===== src/rtl/serial_adder_ctrl.sv =====
// Bit-serial adder controller: one shared full_adder, one operand bit per clock, LSB first.
// Optional subtract path is enabled by defining SERIAL_ADDER_SUB_EN.

module full_adder (
  input  logic a,
  input  logic b,
  input  logic c_in,
  output logic s,
  output logic c_out
);
  assign s     = a ^ b ^ c_in;
  assign c_out = (a & b) | (c_in & (a ^ b));
endmodule

module serial_adder_ctrl #(
  parameter int WIDTH = 8
) (
  input  logic             clk,
  input  logic             rst,
  input  logic             start_valid,
  output logic             start_ready,
  input  logic [WIDTH-1:0] op_a,
  input  logic [WIDTH-1:0] op_b,
  input  logic             sub,
  output logic             res_valid,
  input  logic             res_ready,
  output logic [WIDTH-1:0] sum,
  output logic             carry_out,
  output logic             busy
);

  localparam int CW = $clog2(WIDTH);

  typedef enum logic [1:0] {
    IDLE = 2'd0,
    RUN  = 2'd1,
    DONE = 2'd2
  } state_t;

  state_t           r_state;
  logic [WIDTH-1:0] r_a_sr;
  logic [WIDTH-1:0] r_b_sr;
  logic [WIDTH-1:0] r_sum_sr;
  logic             r_carry;
  logic [CW-1:0]    r_cnt;
  logic             r_start_ready;
  logic             r_res_valid;
  logic             r_busy;
  logic [WIDTH-1:0] r_sum;
  logic             r_carry_out;

  logic             w_s;
  logic             w_c_out;
  logic [WIDTH-1:0] w_sum_next;

  full_adder u_fa (
    .a     (r_a_sr[0]),
    .b     (r_b_sr[0]),
    .c_in  (r_carry),
    .s     (w_s),
    .c_out (w_c_out)
  );

  assign w_sum_next = {w_s, r_sum_sr[WIDTH-1:1]};

`ifndef SERIAL_ADDER_SUB_EN
  logic w_unused_sub;
  assign w_unused_sub = sub;
`endif

  always_ff @(posedge clk or posedge rst) begin
    if (rst) begin
      r_state       <= IDLE;
      r_a_sr        <= '0;
      r_b_sr        <= '0;
      r_sum_sr      <= '0;
      r_carry       <= 1'b0;
      r_cnt         <= '0;
      r_start_ready <= 1'b1;
      r_res_valid   <= 1'b0;
      r_busy        <= 1'b0;
      r_sum         <= '0;
      r_carry_out   <= 1'b0;
    end else begin
      case (r_state)
        IDLE: begin
          if (start_valid) begin
            r_a_sr        <= op_a;
`ifdef SERIAL_ADDER_SUB_EN
            // Subtraction as A + ~B + 1: invert B and preset the carry.
            r_b_sr        <= sub ? ~op_b : op_b;
            r_carry       <= sub;
`else
            r_b_sr        <= op_b;
            r_carry       <= 1'b0;
`endif
            r_cnt         <= '0;
            r_state       <= RUN;
            r_start_ready <= 1'b0;
            r_busy        <= 1'b1;
          end
        end
        RUN: begin
          r_a_sr   <= r_a_sr >> 1;
          r_b_sr   <= r_b_sr >> 1;
          r_sum_sr <= w_sum_next;
          r_carry  <= w_c_out;
          r_cnt    <= r_cnt + 1'b1;
          // Result registers only move on the edge that enters DONE.
          if (r_cnt == CW'(WIDTH - 1)) begin
            r_state     <= DONE;
            r_res_valid <= 1'b1;
            r_sum       <= w_sum_next;
            r_carry_out <= w_c_out;
          end
        end
        DONE: begin
          if (res_ready) begin
            r_state       <= IDLE;
            r_res_valid   <= 1'b0;
            r_busy        <= 1'b0;
            r_start_ready <= 1'b1;
          end
        end
        default: begin
          r_state       <= IDLE;
          r_res_valid   <= 1'b0;
          r_busy        <= 1'b0;
          r_start_ready <= 1'b1;
        end
      endcase
    end
  end

  assign start_ready = r_start_ready;
  assign res_valid   = r_res_valid;
  assign busy        = r_busy;
  assign sum         = r_sum;
  assign carry_out   = r_carry_out;

endmodule


===== config.mk =====
export PLATFORM = asap7
export DESIGN_NAME = serial_adder_ctrl
export DESIGN_NICKNAME = d
export VERILOG_FILES = /design/src/rtl/serial_adder_ctrl.sv
export SDC_FILE = /design/constraint.sdc
export NUM_CORES = 1
export LEC_CHECK = 0
export BUFFER_PORTS_ARGS = -buffer_cell BUFx2_ASAP7_75t_R
export CORE_MARGIN = 1
export CORE_UTILIZATION = 30
export CORNER = TC
export DETAILED_ROUTE_END_ITERATION = 8
export GPL_ROUTABILITY_DRIVEN = 0
export HOLD_SLACK_MARGIN = 12.0
export PLACE_DENSITY = 0.53
export SYNTH_ARGS = -nofsm -noshare
export SYNTH_HDL_FRONTEND = slang
export SYNTH_HIERARCHICAL = 1
export SYNTH_MINIMUM_KEEP_SIZE = 0
export SYNTH_SLANG_ARGS = --single-unit

===== constraint.sdc =====
# times in ps, capacitances in fF
create_clock -name clk -period 280 [get_ports clk]
set_input_delay 14 -clock clk [delete_from_list [all_inputs] [get_ports clk]]
set_output_delay 14 -clock clk [all_outputs]
set_load 10 [all_outputs]

===== asap7_excerpts/config.mk =====
# Excerpt of asap7/config.mk
# A value set with ?= is a default, which the design's own settings replace.
export DONT_USE_CELLS          = *x1p*_ASAP7* *xp*_ASAP7*
export DONT_USE_CELLS          += SDF* ICG*
export MIN_ROUTING_LAYER       ?= M2
export MIN_CLK_ROUTING_LAYER   ?= M4
export MAX_ROUTING_LAYER       ?= M7

===== asap7_excerpts/tech.lef =====
# Excerpt of asap7/lef/asap7_tech_1x_201209.lef
LAYER M1
  TYPE ROUTING ;
  DIRECTION VERTICAL ;
  PITCH 0.036 ;
  WIDTH 0.018 ;
END M1
LAYER M2
  TYPE ROUTING ;
  DIRECTION HORIZONTAL ;
  WIDTH 0.018 ;
  PITCH 0.045 0.036 ;
END M2
LAYER M3
  TYPE ROUTING ;
  DIRECTION VERTICAL ;
  PITCH 0.036 ;
  WIDTH 0.018 ;
END M3
LAYER M4
  TYPE ROUTING ;
  DIRECTION HORIZONTAL ;
  PITCH 0.048 ;
  WIDTH 0.024 ;
END M4
LAYER M5
  TYPE ROUTING ;
  DIRECTION VERTICAL ;
  PITCH 0.048 ;
  WIDTH 0.024 ;
END M5
LAYER M6
  TYPE ROUTING ;
  DIRECTION HORIZONTAL ;
  PITCH 0.064 ;
  WIDTH 0.032 ;
END M6
LAYER M7
  TYPE ROUTING ;
  DIRECTION VERTICAL ;
  PITCH 0.064 ;
  WIDTH 0.032 ;
  TYPE ROUTING ;
  DIRECTION VERTICAL ;
END M7
# Excerpt of asap7/lef/asap7sc7p5t_28_R_1x_220121a.lef
SITE asap7sc7p5t
  CLASS CORE ;
  SIZE 0.054 BY 0.270 ;
END asap7sc7p5t

===== asap7_excerpts/setRC.tcl =====
# Excerpt of asap7/setRC.tcl
# Resistance in kohm and capacitance in fF, per um of wire. Final timing uses extracted values instead.
set_layer_rc -layer M2 -resistance 4.62311E-02 -capacitance 1.84542E-01
set_layer_rc -layer M3 -resistance 3.63251E-02 -capacitance 1.53955E-01
set_layer_rc -layer M4 -resistance 2.03083E-02 -capacitance 1.89434E-01
set_layer_rc -layer M5 -resistance 1.93005E-02 -capacitance 1.71593E-01
set_layer_rc -layer M6 -resistance 1.18619E-02 -capacitance 1.76146E-01
set_layer_rc -layer M7 -resistance 1.25311E-02 -capacitance 1.47030E-01
set_wire_rc -signal -resistance 3.23151E-02 -capacitance 1.73323E-01
set_wire_rc -clock -resistance 5.13971E-02 -capacitance 1.44549E-01

===== asap7_excerpts/cells.lib =====
/* Parts of the Liberty data used for synthesis and timing (excerpt, values as in the source). It
   holds, for a selection of cell families, the type with the most total area after synthesis of the
   first run. It also covers part of the worst setup path after synthesis of the first run. Delay
   tables are given for some arcs of that path, cut to the rows and columns near its slews and
   loads. All files have the units and conditions of the first. Everything else is left out. */
/* asap7/lib/NLDM/asap7sc7p5t_AO_RVT_TT_nldm_211120.lib.gz */
library (asap7sc7p5t_AO_RVT_TT_nldm_211120) {
  delay_model : table_lookup;
  capacitive_load_unit (1,ff);
  leakage_power_unit : "1pW";
  time_unit : "1ps";
  voltage_unit : "1V";
  input_threshold_pct_fall : 50;
  input_threshold_pct_rise : 50;
  nom_temperature : 25;
  nom_voltage : 0.7;
  output_threshold_pct_fall : 50;
  output_threshold_pct_rise : 50;
  slew_lower_threshold_pct_fall : 10;
  slew_lower_threshold_pct_rise : 10;
  slew_upper_threshold_pct_fall : 90;
  slew_upper_threshold_pct_rise : 90;
  operating_conditions (PVT_0P7V_25C) {
    process : 1;
    temperature : 25;
    voltage : 0.7;
  }
  cell (AOI21x1_ASAP7_75t_R) {
    area : 0.11664;
    leakage_power () {
      value : 126.959;
    }
    pin (Y) {
      direction : output;
      function : "(!A1 * !B) + (!A2 * !B)";
    }
    pin (A1) {
      direction : input;
      capacitance : 1.11252;
    }
    pin (A2) {
      direction : input;
      capacitance : 0.963289;
    }
    pin (B) {
      direction : input;
      capacitance : 1.13437;
    }
  }
}
/* asap7/lib/NLDM/asap7sc7p5t_INVBUF_RVT_TT_nldm_220122.lib.gz */
library (asap7sc7p5t_INVBUF_RVT_TT_nldm_211120) {
  lu_table_template (delay_template_7x7_x1) {
    variable_1 : input_net_transition;
    variable_2 : total_output_net_capacitance;
  }
  cell (BUFx12f_ASAP7_75t_R) {
    area : 0.26244;
    pin (Y) {
      direction : output;
      function : "A";
      timing () {
        related_pin : "A";
        timing_sense : positive_unate;
        timing_type : combinational;
        cell_rise (delay_template_7x7_x1) {
          index_1 ("40, 80");
          index_2 ("5.76, 11.52, 23.04");
          values ( \
            "25.062, 27.7024, 32.2982", \
            "31.7529, 34.5034, 39.1339" \
          );
        }
      }
    }
    pin (A) {
      direction : input;
      capacitance : 2.34288;
    }
  }
  cell (BUFx6f_ASAP7_75t_R) {
    area : 0.1458;
    pin (Y) {
      direction : output;
      function : "A";
      timing () {
        related_pin : "A";
        timing_sense : positive_unate;
        timing_type : combinational;
        cell_fall (delay_template_7x7_x1) {
          index_1 ("20, 40");
          index_2 ("2.88, 5.76");
          values ( \
            "21.2604, 23.4789", \
            "27.2737, 29.6023" \
          );
        }
      }
    }
    pin (A) {
      direction : input;
      capacitance : 1.20287;
    }
  }
  cell (INVx1_ASAP7_75t_R) {
    area : 0.04374;
    leakage_power () {
      value : 51.1588;
    }
    pin (Y) {
      direction : output;
      function : "!A";
    }
    pin (A) {
      direction : input;
      capacitance : 0.619928;
    }
  }
}
/* asap7/lib/NLDM/asap7sc7p5t_OA_RVT_TT_nldm_211120.lib.gz */
library (asap7sc7p5t_OA_RVT_TT_nldm_211120) {
  lu_table_template (delay_template_7x7_x1) {
    variable_1 : input_net_transition;
    variable_2 : total_output_net_capacitance;
  }
  cell (OA211x2_ASAP7_75t_R) {
    area : 0.11664;
    leakage_power () {
      value : 158.446;
    }
    pin (Y) {
      direction : output;
      function : "(A1 * B * C) + (A2 * B * C)";
    }
    pin (A1) {
      direction : input;
      capacitance : 0.488092;
    }
    pin (A2) {
      direction : input;
      capacitance : 0.516908;
    }
    pin (B) {
      direction : input;
      capacitance : 0.393812;
    }
    pin (C) {
      direction : input;
      capacitance : 0.404454;
    }
  }
  cell (OA21x2_ASAP7_75t_R) {
    area : 0.10206;
    pin (Y) {
      direction : output;
      function : "(A1 * B) + (A2 * B)";
      timing () {
        related_pin : "A2";
        timing_sense : positive_unate;
        timing_type : combinational;
        cell_rise (delay_template_7x7_x1) {
          index_1 ("5, 10, 20, 40");
          index_2 ("1.44, 2.88, 5.76");
          values ( \
            "20.4887, 24.1613, 30.5242", \
            "21.9589, 25.6327, 31.9927", \
            "25.0815, 28.7889, 35.1427", \
            "30.4579, 34.2161, 40.6171" \
          );
        }
      }
    }
    pin (A1) {
      direction : input;
      capacitance : 0.554684;
    }
    pin (A2) {
      direction : input;
      capacitance : 0.584891;
    }
    pin (B) {
      direction : input;
      capacitance : 0.572654;
    }
  }
}
/* asap7/lib/NLDM/asap7sc7p5t_SEQ_RVT_TT_nldm_220123.lib */
library (asap7sc7p5t_SEQ_RVT_TT_nldm_220123) {
  lu_table_template (delay_template_7x7) {
    variable_1 : input_net_transition;
    variable_2 : total_output_net_capacitance;
  }
  cell (DFFASRHQNx1_ASAP7_75t_R) {
    area : 0.37908;
    leakage_power () {
      value : 288.555;
    }
    pin (QN) {
      direction : output;
      function : "IQN";
      timing () {
        related_pin : "CLK";
        timing_sense : non_unate;
        timing_type : rising_edge;
        cell_fall (delay_template_7x7) {
          index_1 ("5, 10");
          index_2 ("0.72, 1.44");
          values ( \
            "52.3163, 58.133", \
            "54.0278, 59.8579" \
          );
        }
      }
    }
    pin (CLK) {
      direction : input;
      capacitance : 0.462899;
    }
    pin (D) {
      direction : input;
      capacitance : 0.561679;
    }
    pin (RESETN) {
      direction : input;
      capacitance : 0.73979;
    }
    pin (SETN) {
      direction : input;
      capacitance : 1.07945;
    }
    ff (IQN,IQNN) {
      clear : "!SETN";
      clocked_on : "CLK";
      next_state : "!D";
      preset : "!RESETN";
    }
  }
}
/* asap7/lib/NLDM/asap7sc7p5t_SIMPLE_RVT_TT_nldm_211120.lib.gz */
library (asap7sc7p5t_SIMPLE_RVT_TT_nldm_211120) {
  lu_table_template (delay_template_7x7_x1) {
    variable_1 : input_net_transition;
    variable_2 : total_output_net_capacitance;
  }
  cell (NOR2x2_ASAP7_75t_R) {
    area : 0.1458;
    pin (Y) {
      direction : output;
      function : "(!A * !B)";
      timing () {
        related_pin : "B";
        timing_sense : negative_unate;
        timing_type : combinational;
        cell_rise (delay_template_7x7_x1) {
          index_1 ("20, 40, 80");
          index_2 ("5.76, 11.52, 23.04");
          values ( \
            "21.7877, 33.1574, 55.6265", \
            "27.949, 39.6375, 62.1807", \
            "36.6688, 52.0416, 75.9927" \
          );
        }
      }
    }
    pin (A) {
      direction : input;
      capacitance : 1.93079;
    }
    pin (B) {
      direction : input;
      capacitance : 2.05083;
    }
  }
  cell (OR4x2_ASAP7_75t_R) {
    area : 0.11664;
    pin (Y) {
      direction : output;
      function : "(A) + (B) + (C) + (D)";
      timing () {
        related_pin : "B";
        timing_sense : positive_unate;
        timing_type : combinational;
        cell_fall (delay_template_7x7_x1) {
          index_1 ("5, 10, 20");
          index_2 ("2.88, 5.76");
          values ( \
            "47.8234, 55.2315", \
            "48.8869, 56.2745", \
            "51.0314, 58.4394" \
          );
        }
      }
    }
    pin (A) {
      direction : input;
      capacitance : 0.594252;
    }
    pin (B) {
      direction : input;
      capacitance : 0.551577;
    }
    pin (C) {
      direction : input;
      capacitance : 0.548324;
    }
    pin (D) {
      direction : input;
      capacitance : 0.565738;
    }
  }
}

==> Word level (Yosys, flattened, before mapping) <==
Index checks and enable logic that the tools add are counted.
Widths: inputs -> output; s select.
{ "classes": {"add_sub_neg": 1, "eq_ne": 6, "n_reduce_logical": 7, "n_bitwise": 7, "muxes": 19} }
{ "op_table": {"columns": ["operator", "count"], "rows": [
  ["$pmux 8 s2", 2],
  ["$mux 8", 2],
  ["$pmux 1 s3", 3],
  ["$reduce_and 3->1", 3],
  ["$mux 2", 3],
  ["$ne 2x2->1 const B", 3],
  ["$pmux 2 s3", 1],
  ["$pmux 3 s2", 1],
  ["$mux 1", 5],
  ["$reduce_and 2->1", 2],
  ["$add 3x1->3 const B", 1],
  ["$eq 3x3->1 const B", 1],
  ["$mux 3", 1],
  ["$and 1x1->1", 2],
  ["$eq 2x1->1 const B", 1],
  ["$eq 2x2->1 const B", 1],
  ["$logic_not 2->1", 1],
  ["$not 1->1", 2],
  ["$pmux 1 s2", 1],
  ["$reduce_bool 2->1", 1],
  ["$xor 1x1->1", 2],
  ["$or 1x1->1", 1]
]} }
{ "word_totals": {"word_cells": 51, "out_inout_bits": 12, "inputBits": 21, "ff_bits": 42} }

==> Longest topological paths before layout <==
Gate-level depths: netlist of the first run.
{ "depth": {"ltp_word": 4, "ltp_mapped": 6, "mapped_depth_nobuf": 5} }

==> Modules after synthesis <==
Netlist of the first run, hierarchy kept.
{ "by_module_without_submodules": {"columns": ["mod", "cells_per_inst", "area_per_inst_um2", "seq_area_each_um2", "n_inst"], "rows": [
  ["serial_adder_ctrl", 191, 28.854, 15.542, 1],
  ["full_adder", 3, 0.350, 0.000, 1]
]} }

==> Least setup slack after synthesis of the first run <==
No wires, ideal clock.
{ "synth_timing": {"path_kind": "register to register", "start": "register r_cnt[0]", "end": "register r_carry_out (netlist: carry_out)", "setup_slack_ps": 51.1, "setup_ps": 20.0, "required_ps": 260.0, "stages_incl_launch_ff": 6, "path_buffers": 2, "arrival_time_ps": 208.8, "period_less_slack_ps": 228.9, "cell_sequence": "DFFASRHQNx1 -> BUFx6f -> OR4x2 -> NOR2x2 -> BUFx12f -> OA21x2"} }
{ "synth_via": {"elab_chain_len": 2} }
{ "synth_lines": {"columns": ["item", "line_no", "source"], "rows": [
  ["start, declared", "45", "logic [CW-1:0] r_cnt;"],
  ["start signal, assigned", "108", "r_cnt <= r_cnt + 1'b1;"],
  ["$eq 3x3->1", "110", "if (r_cnt == CW'(WIDTH - 1)) begin"],
  ["$reduce_and 2->1 (no line)", null, null],
  ["end signal, assigned", "114", "r_carry_out <= w_c_out;"],
  ["end, declared", "50", "logic r_carry_out;"]
]} }
No other way between the ends.
A chain may end at the register's enable or synchronous reset.

==> Final worst setup path of the first run <==
{ "layout_timing": {"start": "register r_cnt[1]", "end": "register r_sum[2] (netlist: sum[2])"} }
{ "layout_via": {"elab_chain_len": 2} }
{ "layout_lines": {"columns": ["item", "line_no", "source"], "rows": [
  ["$eq 3x3->1", "110", null],
  ["$reduce_and 2->1 (no line)", null, null],
  ["end signal, assigned", "113", "r_sum <= w_sum_next;"],
  ["end, declared", "49", "logic [WIDTH-1:0] r_sum;"]
]} }
No other way between the ends.

==> Cells and area after synthesis of the first run, for the excerpt's cell types <==
{ "synth_cells_by_type": {"columns": ["lib_cell", "count", "area_um2"], "rows": [
  ["DFFASRHQNx1", 41, 15.542],
  ["AOI21x1", 21, 2.449],
  ["OA211x2", 14, 1.633],
  ["INVx1", 35, 1.531],
  ["OA21x2", 13, 1.327],
  ["BUFx12f", 1, 0.262],
  ["BUFx6f", 1, 0.146],
  ["NOR2x2", 1, 0.146],
  ["OR4x2", 1, 0.117],
  ["other types (17)", 66, 6.051],
  ["all cells", 194, 29.204]
]} }

==> Slew, load and delay along the worst setup path after synthesis of the first run <==
No wires, ideal clock.
{ "synth_path_start": {"path_kind": "register to register", "launch_clk_at_ps": 0.0} }
{ "synth_path_arcs": {"columns": ["lib_cell", "pins", "edge_in_out", "in_slew_ps", "output_load_fF", "cell_delay_ps", "t_out_ps"], "rows": [
  ["DFFASRHQNx1", "CLK -> QN", "rise -> fall", 0.0, 1.20, 54.5, 54.5],
  ["BUFx6f", "A -> Y", "fall -> fall", 25.6, 5.35, 24.9, 79.4],
  ["OR4x2", "B -> Y", "fall -> fall", 11.2, 4.14, 52.4, 131.7],
  ["NOR2x2", "B -> Y", "fall -> rise", 27.1, 9.26, 31.0, 162.7],
  ["BUFx12f", "A -> Y", "rise -> rise", 46.5, 5.82, 26.2, 188.9],
  ["OA21x2", "A2 -> Y", "rise -> rise", 10.7, 0.56, 19.9, 208.8]
]} }
{ "synth_capture": {"arrival_time_ps": 208.8, "required_ps": 260.0, "setup_slack_ps": 51.1} }

==> summary.txt, run 1 <==
Logic synthesis
  – Syn avg cell area: 0.151 um2
  – Sequential element share of the synthesized area: 53.2%
  – Post-Synthesis Cell Area: 29.2 um2
  – Synth Register Bits: 41
  – Yosys warning count: 33
  – Fraction of registers with async set/reset: 100%
  – Cell count after synthesis: 194
  – Synth unique cells: 26
  – Main synth FF type: DFFASRHQNx1

Clock tree
  – CTS tree: built
  – Clock slew at reported path FFs: 36 ps
  – Cts bufs inserted: 5
  – Clk root buf: BUFx2
  – Clock Latency Late Sink: 53 ps
  – Number of clock sinks: 41
  – Setup bufs post-CTS: 0
  – H-tree Lvls: 2
  – Buffer levels on the longest clock path: 2

Detailed routing
  – Initial DRC count: 52
  – Post-Route WL: 533 um
  – DR WL/cell: 1.38 um
  – Drc violations: 0
  – Detail Route Antenna Nets: 0
  – Routed vias: 2067
  – Via-per-instance ratio: 5.37
  – Drt pass-1 iters: 3

Power and ir drop
  – Peak supply drop: 5660 uV
  – Leakage: 24.3 nW
  – Design Power: 0.000984 W
  – PwrDens: 25400 nW/um2

Worst setup path
  – CP max FO: 17
  – WS Path Type: register to register
  – CP startpoint kind: register
  – Crit path capture type: register
  – Required time of the worst setup path: 318 ps
  – Critical Path AT: 280 ps

Layout
  – Layout Nets: 335
  – Fraction of layout cells with a size suffix above 1: 40.3%
  – Filler cells: 466
  – Area growth syn-to-layout: 32.7%
  – Finished Cell Area: 38.8 um2
  – Most common cell after layout, fill and taps aside: BUFx2
  – Diodes inserted: 0
  – Most frequent cells in the layout: BUFx2, DFFASRHQNx1, TIEHIx1

Timing
  – Max_slew headroom: 76.7%
  – Hold WS: 16.1 ps
  – Clock skew: 4.36 ps
  – Fmax: 4130 MHz
  – Slack of the critical path: 37.9 ps
  – Final Hold Fails: 0
  – Clock period minus worst slack: 242 ps
  – Max-slew violations: 0
  – Sum Neg Setup Slack: 0 ps
  – RSZ-0062 raised after global routing: no
  – Final setup fails: 0
  – Period Utilization, post-route: 86.5%
  – Worst-Margin Slew: 74.5 ps

Place
  – Placed Area: 35.0 um2
  – Buffers on Ports: 31
  – Pre-CTS setup slack: 43.3 ps
  – Post-DP HPWL: 366 um

Global routing
  – Pin count of the biggest net entering global routing: 24
  – GRT busiest layer: M3
  – First-pass GRT wire length: 902 um
  – Gr ovfl total: 0
  – M4 usage: 2.12%
  – Vias in the first global route: 2052
  – GRT Util Overall: 4.99%
  – M2 usage in global routing: 10.2%
  – GR Util M3: 10.7%

Floorplanning
  – I/O Pins: 33
  – Die boundary height: 11.9 um
  – Die X: 11.9 um
  – Die area: 141 um2
  – Starting Density: 30.6%
  – Core Area: 95.5 um2
  – FP Rows: 36

Run status
  – Status: finished, final reports clean

Min path
  – Worst Hold Class: input pin to async pin

Job
  – Number of max-cap violations: 0
==> power breakdown <==
group | internal (W) | leakage [nW] | total (W) | switching [W]
clock | 0.0000337 | 0.648 | 0.0000875 | 0.0000537
sequential | 0.000297 | 7.38 | 0.000354 | 0.0000570
combinational | 0.000235 | 16.3 | 0.000543 | 0.000308
total | 0.000566 | 24.3 | 0.000984 | 0.000419
==> state kept, by name, indices dropped and copies added, names as in the netlist <==
register and cells:
busy 1, carry_out 1, r_a_sr 8, r_b_sr 8, r_carry 1, r_cnt 3
r_state 2, r_sum_sr 7, res_valid 1, start_ready 1, sum 8
==> cell usage after synthesis, types with 2 or more instances <==
cell | count | area share (%)
BUFx2 | 4 | 1.0
BUFx3 | 5 | 1.5
OA211x2 | 14 | 5.6
AND2x2 | 2 | 0.60
OR3x1 | 17 | 5.1
INVx1 | 35 | 5.2
AOI21x1 | 21 | 8.4
AO32x1 | 2 | 0.80
DFFASRHQNx1 | 41 | 53
AO22x1 | 2 | 0.90
INVx3 | 2 | 0.50
AO21x1 | 4 | 1.2
OAI21x1 | 4 | 1.6
NAND2x1 | 11 | 3.3
AND3x1 | 7 | 2.1
OA21x2 | 13 | 4.5
==> cells by family (layout without fill, tap and decap cells) <==
family / Yosys count / count (layout) / synth area share [%]
adder cells (fa/ha/maj): 1 / 1 / 0.699
buffers and inverters: 49 / 128 / 9.94
AND/OR/NAND/NOR: 41 / 41 / 12.6
flip-flops: 41 / 41 / 53.2
AO/OA/AOI/OAI: 61 / 61 / 23.4
other: 1 / 41 / 0.150
==> layer usage <==
metal | routed length (um) | part of all wire (%)
M6 | 0 | 0
M5 | 15 | 2.8
M4 | 38 | 7.1
M3 | 277 | 52
M2 | 202 | 38
M7 | 0 | 0
==> timing repair <==
item                      in CTS  in global routing
hold buffers                  41                  2
hold endpoints to repair      32                  2
gates resized for setup        0                  0
==> metrics by stage <==
| stage | util (%) | instances |
|---|---|---|
| CTS | 40.4 | 383 |
| floorplan | - | 234 |
| global placement | 36.7 | 335 |
| finish | 40.6 | 385 |
| detailed placement | 36.7 | 335 |
| global route | 40.6 | 385 |
==> layout make-up <==
| cell class | count | area, um2 | share of cell area [%] |
|---|---|---|---|
| repair buffers | 83 | 6.24 | 16.1 |
| tie cells | 41 | 1.79 | 4.63 |
| multi-input cells | 103 | 10.7 | 27.6 |
| flip-flops and latches | 41 | 15.5 | 40.1 |
| inverters | 38 | 1.76 | 4.55 |
| well taps | 72 | 2.10 | 5.42 |
| clock buffers | 7 | 0.612 | 1.58 |
==> critical path, stage by stage, from the launching register on <==
cell and delay, ps:
DFFASRHQNx1 83, OR4x2 63, NOR2x2 42, OA21x2 35
==> path summary, 6_finish.rpt <==
path	to	startpoint	slack (ps)	cells past startpoint
hold / removal	start_ready	rst	16	5
min in group clk	busy	res_ready	20	5
hold reg to reg	r_a_sr[3]	r_a_sr[3]	55	1
max in group asynchronous	r_a_sr[4]	rst	194	6
setup reg to reg	sum[2]	r_cnt[1]	38	3
setup / recovery	sum[2]	r_cnt[1]	38	3
Note: power is estimated with default switching activity, not from simulation.
==> run 2, diff against run 1 <==
--- a/config.mk
+++ b/config.mk
@@ -12,7 +12,7 @@
 export DETAILED_ROUTE_END_ITERATION = 8
 export GPL_ROUTABILITY_DRIVEN = 0
 export HOLD_SLACK_MARGIN = 12.0
-export PLACE_DENSITY = 0.53
+export PLACE_DENSITY = 0.55
 export SYNTH_ARGS = -nofsm -noshare
 export SYNTH_HDL_FRONTEND = slang
 export SYNTH_HIERARCHICAL = 1
==> constraint.sdc (replaced) <==
# times in ps, capacitances in fF
create_clock -name clk -period 210 [get_ports clk]
set_input_delay 10.5 -clock clk [delete_from_list [all_inputs] [get_ports clk]]
set_output_delay 10.5 -clock clk [all_outputs]
set_load 10 [all_outputs]
==> summary.txt, run 2 (same netlist as run 1, synthesis figures left out) <==
Worst setup path
  – Critical Path, Cell by Cell: OR4x2, BUFx6f, OR3x1, OA21x2 (was OR4x2, NOR2x2, OA21x2)
  – CP max FO: 4 (was 17)
  – Crit path capture type: register (unchanged)
  – CP startpoint kind: register (unchanged)
  – Required time of the worst setup path: 263 ps (was 318 ps)
  – CP max-delay cell: DFFASRHQNx1 (unchanged)
  – WS Path Type: register to register (unchanged)
  – Critical Path AT: 274 ps (was 280 ps)
  – CP max stage delay: 78 ps (was 83 ps)

Floorplanning
  – Die boundary height: 11.9 um (unchanged)
  – Die X: 11.9 um (unchanged)
  – Core Area: 95.5 um2 (unchanged)
  – I/O Pins: 33 (unchanged)
  – Die area: 141 um2 (unchanged)
  – Starting Density: 30.6% (unchanged)
  – FP Rows: 36 (unchanged)

Power and ir drop
  – Peak supply drop: 8580 uV (was 5660 uV)
  – Design Power: 0.00142 W (was 0.000984 W)
  – Leakage: 28.0 nW (was 24.3 nW)
  – PwrDens: 34600 nW/um2 (was 25400 nW/um2)

Layout
  – Area growth syn-to-layout: 41.2% (was 32.7%)
  – Layout Nets: 355 (was 335)
  – Fraction of layout cells with a size suffix above 1: 45.2% (was 40.3%)
  – Diodes inserted: 0 (unchanged)
  – Non-filler cells, final: 406 (was 385)
  – Most frequent cells in the layout: BUFx2, DFFASRHQNx1, TIEHIx1 (unchanged)
  – Filler cells: 500 (was 466)
  – Most common cell after layout, fill and taps aside: BUFx2 (unchanged)

Place
  – Buffers on Ports: 31 (unchanged)
  – Placed cells: 344 (was 335)
  – Post-DP HPWL: 374 um (was 366 um)
  – Pre-CTS setup slack: -12.4 ps (was 43.3 ps)

Min path
  – Worst Hold Class: input pin to register (was input pin to async pin)

Clock tree
  – Buffer levels on the longest clock path: 2 (unchanged)
  – Clock Latency Late Sink: 54 ps (was 53 ps)
  – Number of clock sinks: 41 (unchanged)
  – Clk root buf: BUFx2 (unchanged)
  – Clock slew at reported path FFs: 37 ps (was 36 ps)
  – Cts bufs inserted: 5 (unchanged)
  – H-tree Lvls: 2 (unchanged)
  – CTS tree: built (unchanged)

Detailed routing
  – Routed vias: 2222 (was 2067)
  – Drc violations: 0 (unchanged)
  – Detail Route Antenna Nets: 0 (unchanged)
  – Post-Route WL: 572 um (was 533 um)
  – Routed wire length on M3: 278 um (was 277 um)
  – Drt pass-1 iters: 2 (was 3)
  – Top routing layer in use: M5 (unchanged)
  – DR WL/cell: 1.41 um (was 1.38 um)
  – Wire length on M4: 42 um (was 38 um)
  – Initial DRC count: 42 (was 52)
  – Via-per-instance ratio: 5.47 (was 5.37)
  – DRT M2 WL: 236 um (was 202 um)

Timing
  – RSZ-0062 raised after global routing: yes (was no)
  – Clock skew: 5.09 ps (was 4.36 ps)
  – Period Utilization, post-route: 105% (was 86.5%)
  – Sum Neg Setup Slack: -161 ps (was 0 ps)
  – Worst-Margin Slew: 62.8 ps (was 74.5 ps)
  – Clock period minus worst slack: 220 ps (was 242 ps)
  – Slack of the critical path: -10.2 ps (was 37.9 ps)
  – Max-slew violations: 0 (unchanged)
  – Max_slew headroom: 80.4% (was 76.7%)
  – Fmax: 4540 MHz (was 4130 MHz)
  – Final setup fails: 34 (was 0)
  – Hold WS: 13.7 ps (was 16.1 ps)
  – Final Hold Fails: 0 (unchanged)

Global routing
  – First-pass GRT wire length: 932 um (was 902 um)
  – Vias in the first global route: 2096 (was 2052)
  – GRT Util Overall: 5.18% (was 4.99%)
  – Pin count of the biggest net entering global routing: 24 (unchanged)
  – Gr ovfl total: 0 (unchanged)

Job
  – Number of max-cap violations: 0 (unchanged)

Run status
  – Failing checks: negative setup slack
  – Status: finished with violations (was finished, final reports clean)
-- run 2: cell count changes in the layout (fill, tap and decap cells not counted), sizes merged --
cell	delta
BUF	+17
INV	+1
NOR2	+2
OA21	+1
-- run 2: worst paths after layout --
| path | start | cells past startpoint | slack, ps | to |
|---|---|---|---|---|
| max | r_state[0] | 4 | -10 | carry_out |
| min | res_ready | 5 | 14 | busy |
| max reg2reg | r_state[0] | 4 | -10 | carry_out |
| min reg2reg | r_a_sr[1] | 1 | 55 | r_a_sr[1] |
| max in group asynchronous | rst | 6 | 135 | r_b_sr[5] |
| min in group asynchronous | rst | 5 | 17 | start_ready |
-- run 2: power by group --
| group | switching (W) | total [W] | internal, W |
|---|---|---|---|
| Clock | 0.0000752 | 0.000151 | 0.0000759 |
| Sequential | 0.0000716 | 0.000467 | 0.000396 |
| Combinational | 0.000438 | 0.000806 | 0.000369 |
-- run 2: timing repair --
action / CTS / global route
pin swaps: 4 / 7
hold endpoints to repair: 40 / 0
gates cloned: 3 / 1
gates resized for setup: 3 / 8
setup buffers: 6 / 1
endpoints found under the setup margin: 31 / 34
hold buffers: 43 / 0
-- run 2: final cells by class --
class | instances | area (um2) | share of cell area [%]
Sequential cell | 41 | 15.5 | 37.7
Multi-Input combinational cell | 106 | 11.2 | 27.2
Timing Repair Buffer | 99 | 7.81 | 19.0
Tap cell | 72 | 2.10 | 5.09
Inverter | 38 | 1.79 | 4.35
Tie cell | 41 | 1.79 | 4.35
Clock buffer | 8 | 0.919 | 2.23
Timing Repair inverter | 1 | 0.0729 | 0.177
-- run 2: metrics by stage --
step	cell area, um2	utilization [%]
detailed placement	35.9	37.5
global placement	35.9	37.5
finish	41.2	43.2
global route	41.2	43.2
CTS	40.8	42.7
floorplan	31.2	-
-- run 2: metal layers --
metal  global-route usage (%)  up-vias
M2                       11.2     1231
M1                          -      879
M3                       10.7       94
M7                          0        -
M6                          0        0
M5                       1.23        0
M4                       2.12       18
-- run 2: worst max-delay path: cells and delay by family (launching register included) --
family	cells	cell delay (ps)
AOI/OAI and AO/OA	1	19
DFF	1	78
buffers and inverters	1	27
and+or+nand+nor	2	96
==> run 3, diff against run 2 <==
--- a/config.mk
+++ b/config.mk
@@ -12,7 +12,7 @@
 export DETAILED_ROUTE_END_ITERATION = 8
 export GPL_ROUTABILITY_DRIVEN = 0
 export HOLD_SLACK_MARGIN = 12.0
-export PLACE_DENSITY = 0.55
+export PLACE_DENSITY = 0.53
 export SYNTH_ARGS = -nofsm -noshare
 export SYNTH_HDL_FRONTEND = slang
 export SYNTH_HIERARCHICAL = 1
==> constraint.sdc (replaced) <==
# times in ps, capacitances in fF
create_clock -name clk -period 260 [get_ports clk]
set_input_delay 13 -clock clk [delete_from_list [all_inputs] [get_ports clk]]
set_output_delay 13 -clock clk [all_outputs]
set_load 10 [all_outputs]
==> summary.txt, run 3 (same netlist as run 1, synthesis figures left out) <==
Timing
  – Max-slew violations: 0 (unchanged)
  – Worst-Margin Slew: 90.6 ps (was 62.8 ps)
  – Clock period minus worst slack: 246 ps (was 220 ps)
  – Fmax: 4060 MHz (was 4540 MHz)
  – Max_slew headroom: 71.7% (was 80.4%)
  – Final Hold Fails: 0 (unchanged)
  – Sum Neg Setup Slack: 0 ps (was -161 ps)
  – RSZ-0062 raised after global routing: no (was yes)
  – Final setup fails: 0 (was 34)
  – Period Utilization, post-route: 94.6% (was 105%)
  – Clock skew: 4.28 ps (was 5.09 ps)

Global routing
  – GRT Util Overall: 4.89% (was 5.18%)
  – M4 usage: 2.04% (was 2.12%)
  – Pin count of the biggest net entering global routing: 28 (was 24)
  – Vias in the first global route: 2070 (was 2096)
  – First-pass GRT wire length: 881 um (was 932 um)
  – Gr ovfl total: 0 (unchanged)
  – M2 usage in global routing: 10.2% (was 11.2%)
  – GR Util M3: 10.6% (was 10.7%)
  – GRT busiest layer: M3 (was M2)

Clock tree
  – Clk root buf: BUFx2 (unchanged)
  – Clock slew at reported path FFs: 36 ps (was 37 ps)
  – Post-cts sizing count: 0 (was 3)
  – Number of clock sinks: 41 (unchanged)
  – Clock Latency Late Sink: 53 ps (was 54 ps)
  – Cts bufs inserted: 5 (unchanged)
  – Buffer levels on the longest clock path: 2 (unchanged)
  – H-tree Lvls: 2 (unchanged)
  – Hold_buf cts: 43 (unchanged)
  – Setup bufs post-CTS: 0 (was 6)
  – CTS tree: built (unchanged)

Place
  – Buffers on Ports: 31 (unchanged)
  – Placed cells: 336 (was 344)
  – Post-DP HPWL: 369 um (was 374 um)

Detailed routing
  – Post-Route WL: 541 um (was 572 um)
  – Drt pass-1 iters: 2 (unchanged)
  – Drc violations: 0 (unchanged)
  – Initial DRC count: 65 (was 42)
  – DR WL/cell: 1.40 um (was 1.41 um)
  – Routed vias: 2122 (was 2222)
  – Detail Route Antenna Nets: 0 (unchanged)
  – Via-per-instance ratio: 5.50 (was 5.47)

Floorplanning
  – Die boundary height: 11.9 um (unchanged)
  – Die area: 141 um2 (unchanged)
  – Core Area: 95.5 um2 (unchanged)
  – I/O Pins: 33 (unchanged)
  – Starting Density: 30.6% (unchanged)
  – FP Rows: 36 (unchanged)
  – Die X: 11.9 um (unchanged)

Worst setup path
  – WS Path Type: register to register (unchanged)
  – Critical Path, Cell by Cell: INVx4, NOR2x2, NAND2x1, OA21x2 (was OR4x2, BUFx6f, OR3x1, OA21x2)
  – CP max stage delay: 94 ps (was 78 ps)
  – CP max FO: 19 (was 4)
  – Crit path capture type: register (unchanged)
  – CP max-delay cell: DFFASRHQNx1 (unchanged)
  – Critical Path AT: 284 ps (was 274 ps)
  – Required time of the worst setup path: 298 ps (was 263 ps)
  – CP startpoint kind: register (unchanged)

Power and ir drop
  – Peak supply drop: 7360 uV (was 8580 uV)
  – Design Power: 0.00106 W (was 0.00142 W)
  – Leakage: 24.2 nW (was 28.0 nW)
  – PwrDens: 27400 nW/um2 (was 34600 nW/um2)

Job
  – Number of max-cap violations: 0 (unchanged)

Layout
  – Fraction of layout cells with a size suffix above 1: 40.4% (was 45.2%)
  – Layout Nets: 336 (was 355)
  – Area growth syn-to-layout: 32.8% (was 41.2%)
  – Most common cell after layout, fill and taps aside: BUFx2 (unchanged)
  – Non-filler cells, final: 386 (was 406)
  – Final core utilization: 40.6% (was 43.2%)
  – Diodes inserted: 0 (unchanged)
  – Most frequent cells in the layout: BUFx2, DFFASRHQNx1, TIEHIx1 (unchanged)

Min path
  – Worst Hold Class: input pin to register (unchanged)

Run status
  – Status: finished, final reports clean (was finished with violations)
==> run 3: cell type report <==
class	count	area [um2]
fillers	509	56.7
flip-flops and latches	41	15.5
multi-input cells	103	10.7
repair buffers	84	6.27
well taps	72	2.10
tie cells	41	1.79
inverters	38	1.76
clock buffers	7	0.612
==> run 3: metrics by stage <==
step / setup slack, ps / instance area, um2 / hold WS [ps]
2_1_floorplan: 31.1 / 31.0 / 19.7
3_3_place_gp: 24.0 / 35.1 / 21.1
3_5_place_dp: 21.1 / 35.1 / 20.9
4_1_cts: 13.9 / 38.8 / 14.3
5_1_grt: 3.78 / 38.8 / 13.6
6_report: 13.9 / 38.8 / 13.6
==> run 3: worst max-delay path, delay by kind of cell, from the launching register on <==
| kind | cells | cell delay [ps] |
|---|---|---|
| flops | 1 | 94 |
| buf+inv | 1 | 39 |
| simple gates | 2 | 68 |
| compound gates | 1 | 24 |
==> run 3: routing by layer <==
layer | wire, um | up-vias
M7 | 0 | -
M6 | 0 | 0
M5 | 14 | 0
M4 | 43 | 15
M3 | 273 | 82
M2 | 210 | 1189
M1 | - | 836
==> run 3: path summary, 6_finish.rpt <==
check                                  from  slack, ps  cells past startpoint           to
worst max-delay path             r_state[1]         14                      4       sum[0]
worst min-delay path            start_valid         14                      4  start_ready
worst max register to register   r_state[1]         14                      4       sum[0]
worst min register to register    r_a_sr[1]         54                      1    r_a_sr[1]
max in group asynchronous               rst        182                      6    r_b_sr[2]
min in group asynchronous               rst         27                      6       sum[1]
==> run 3: power breakdown <==
part           leakage [nW]  switching (W)  internal [W]
sequential             7.38      0.0000612      0.000320
combinational          16.2       0.000334      0.000255
clock                 0.648      0.0000582     0.0000363
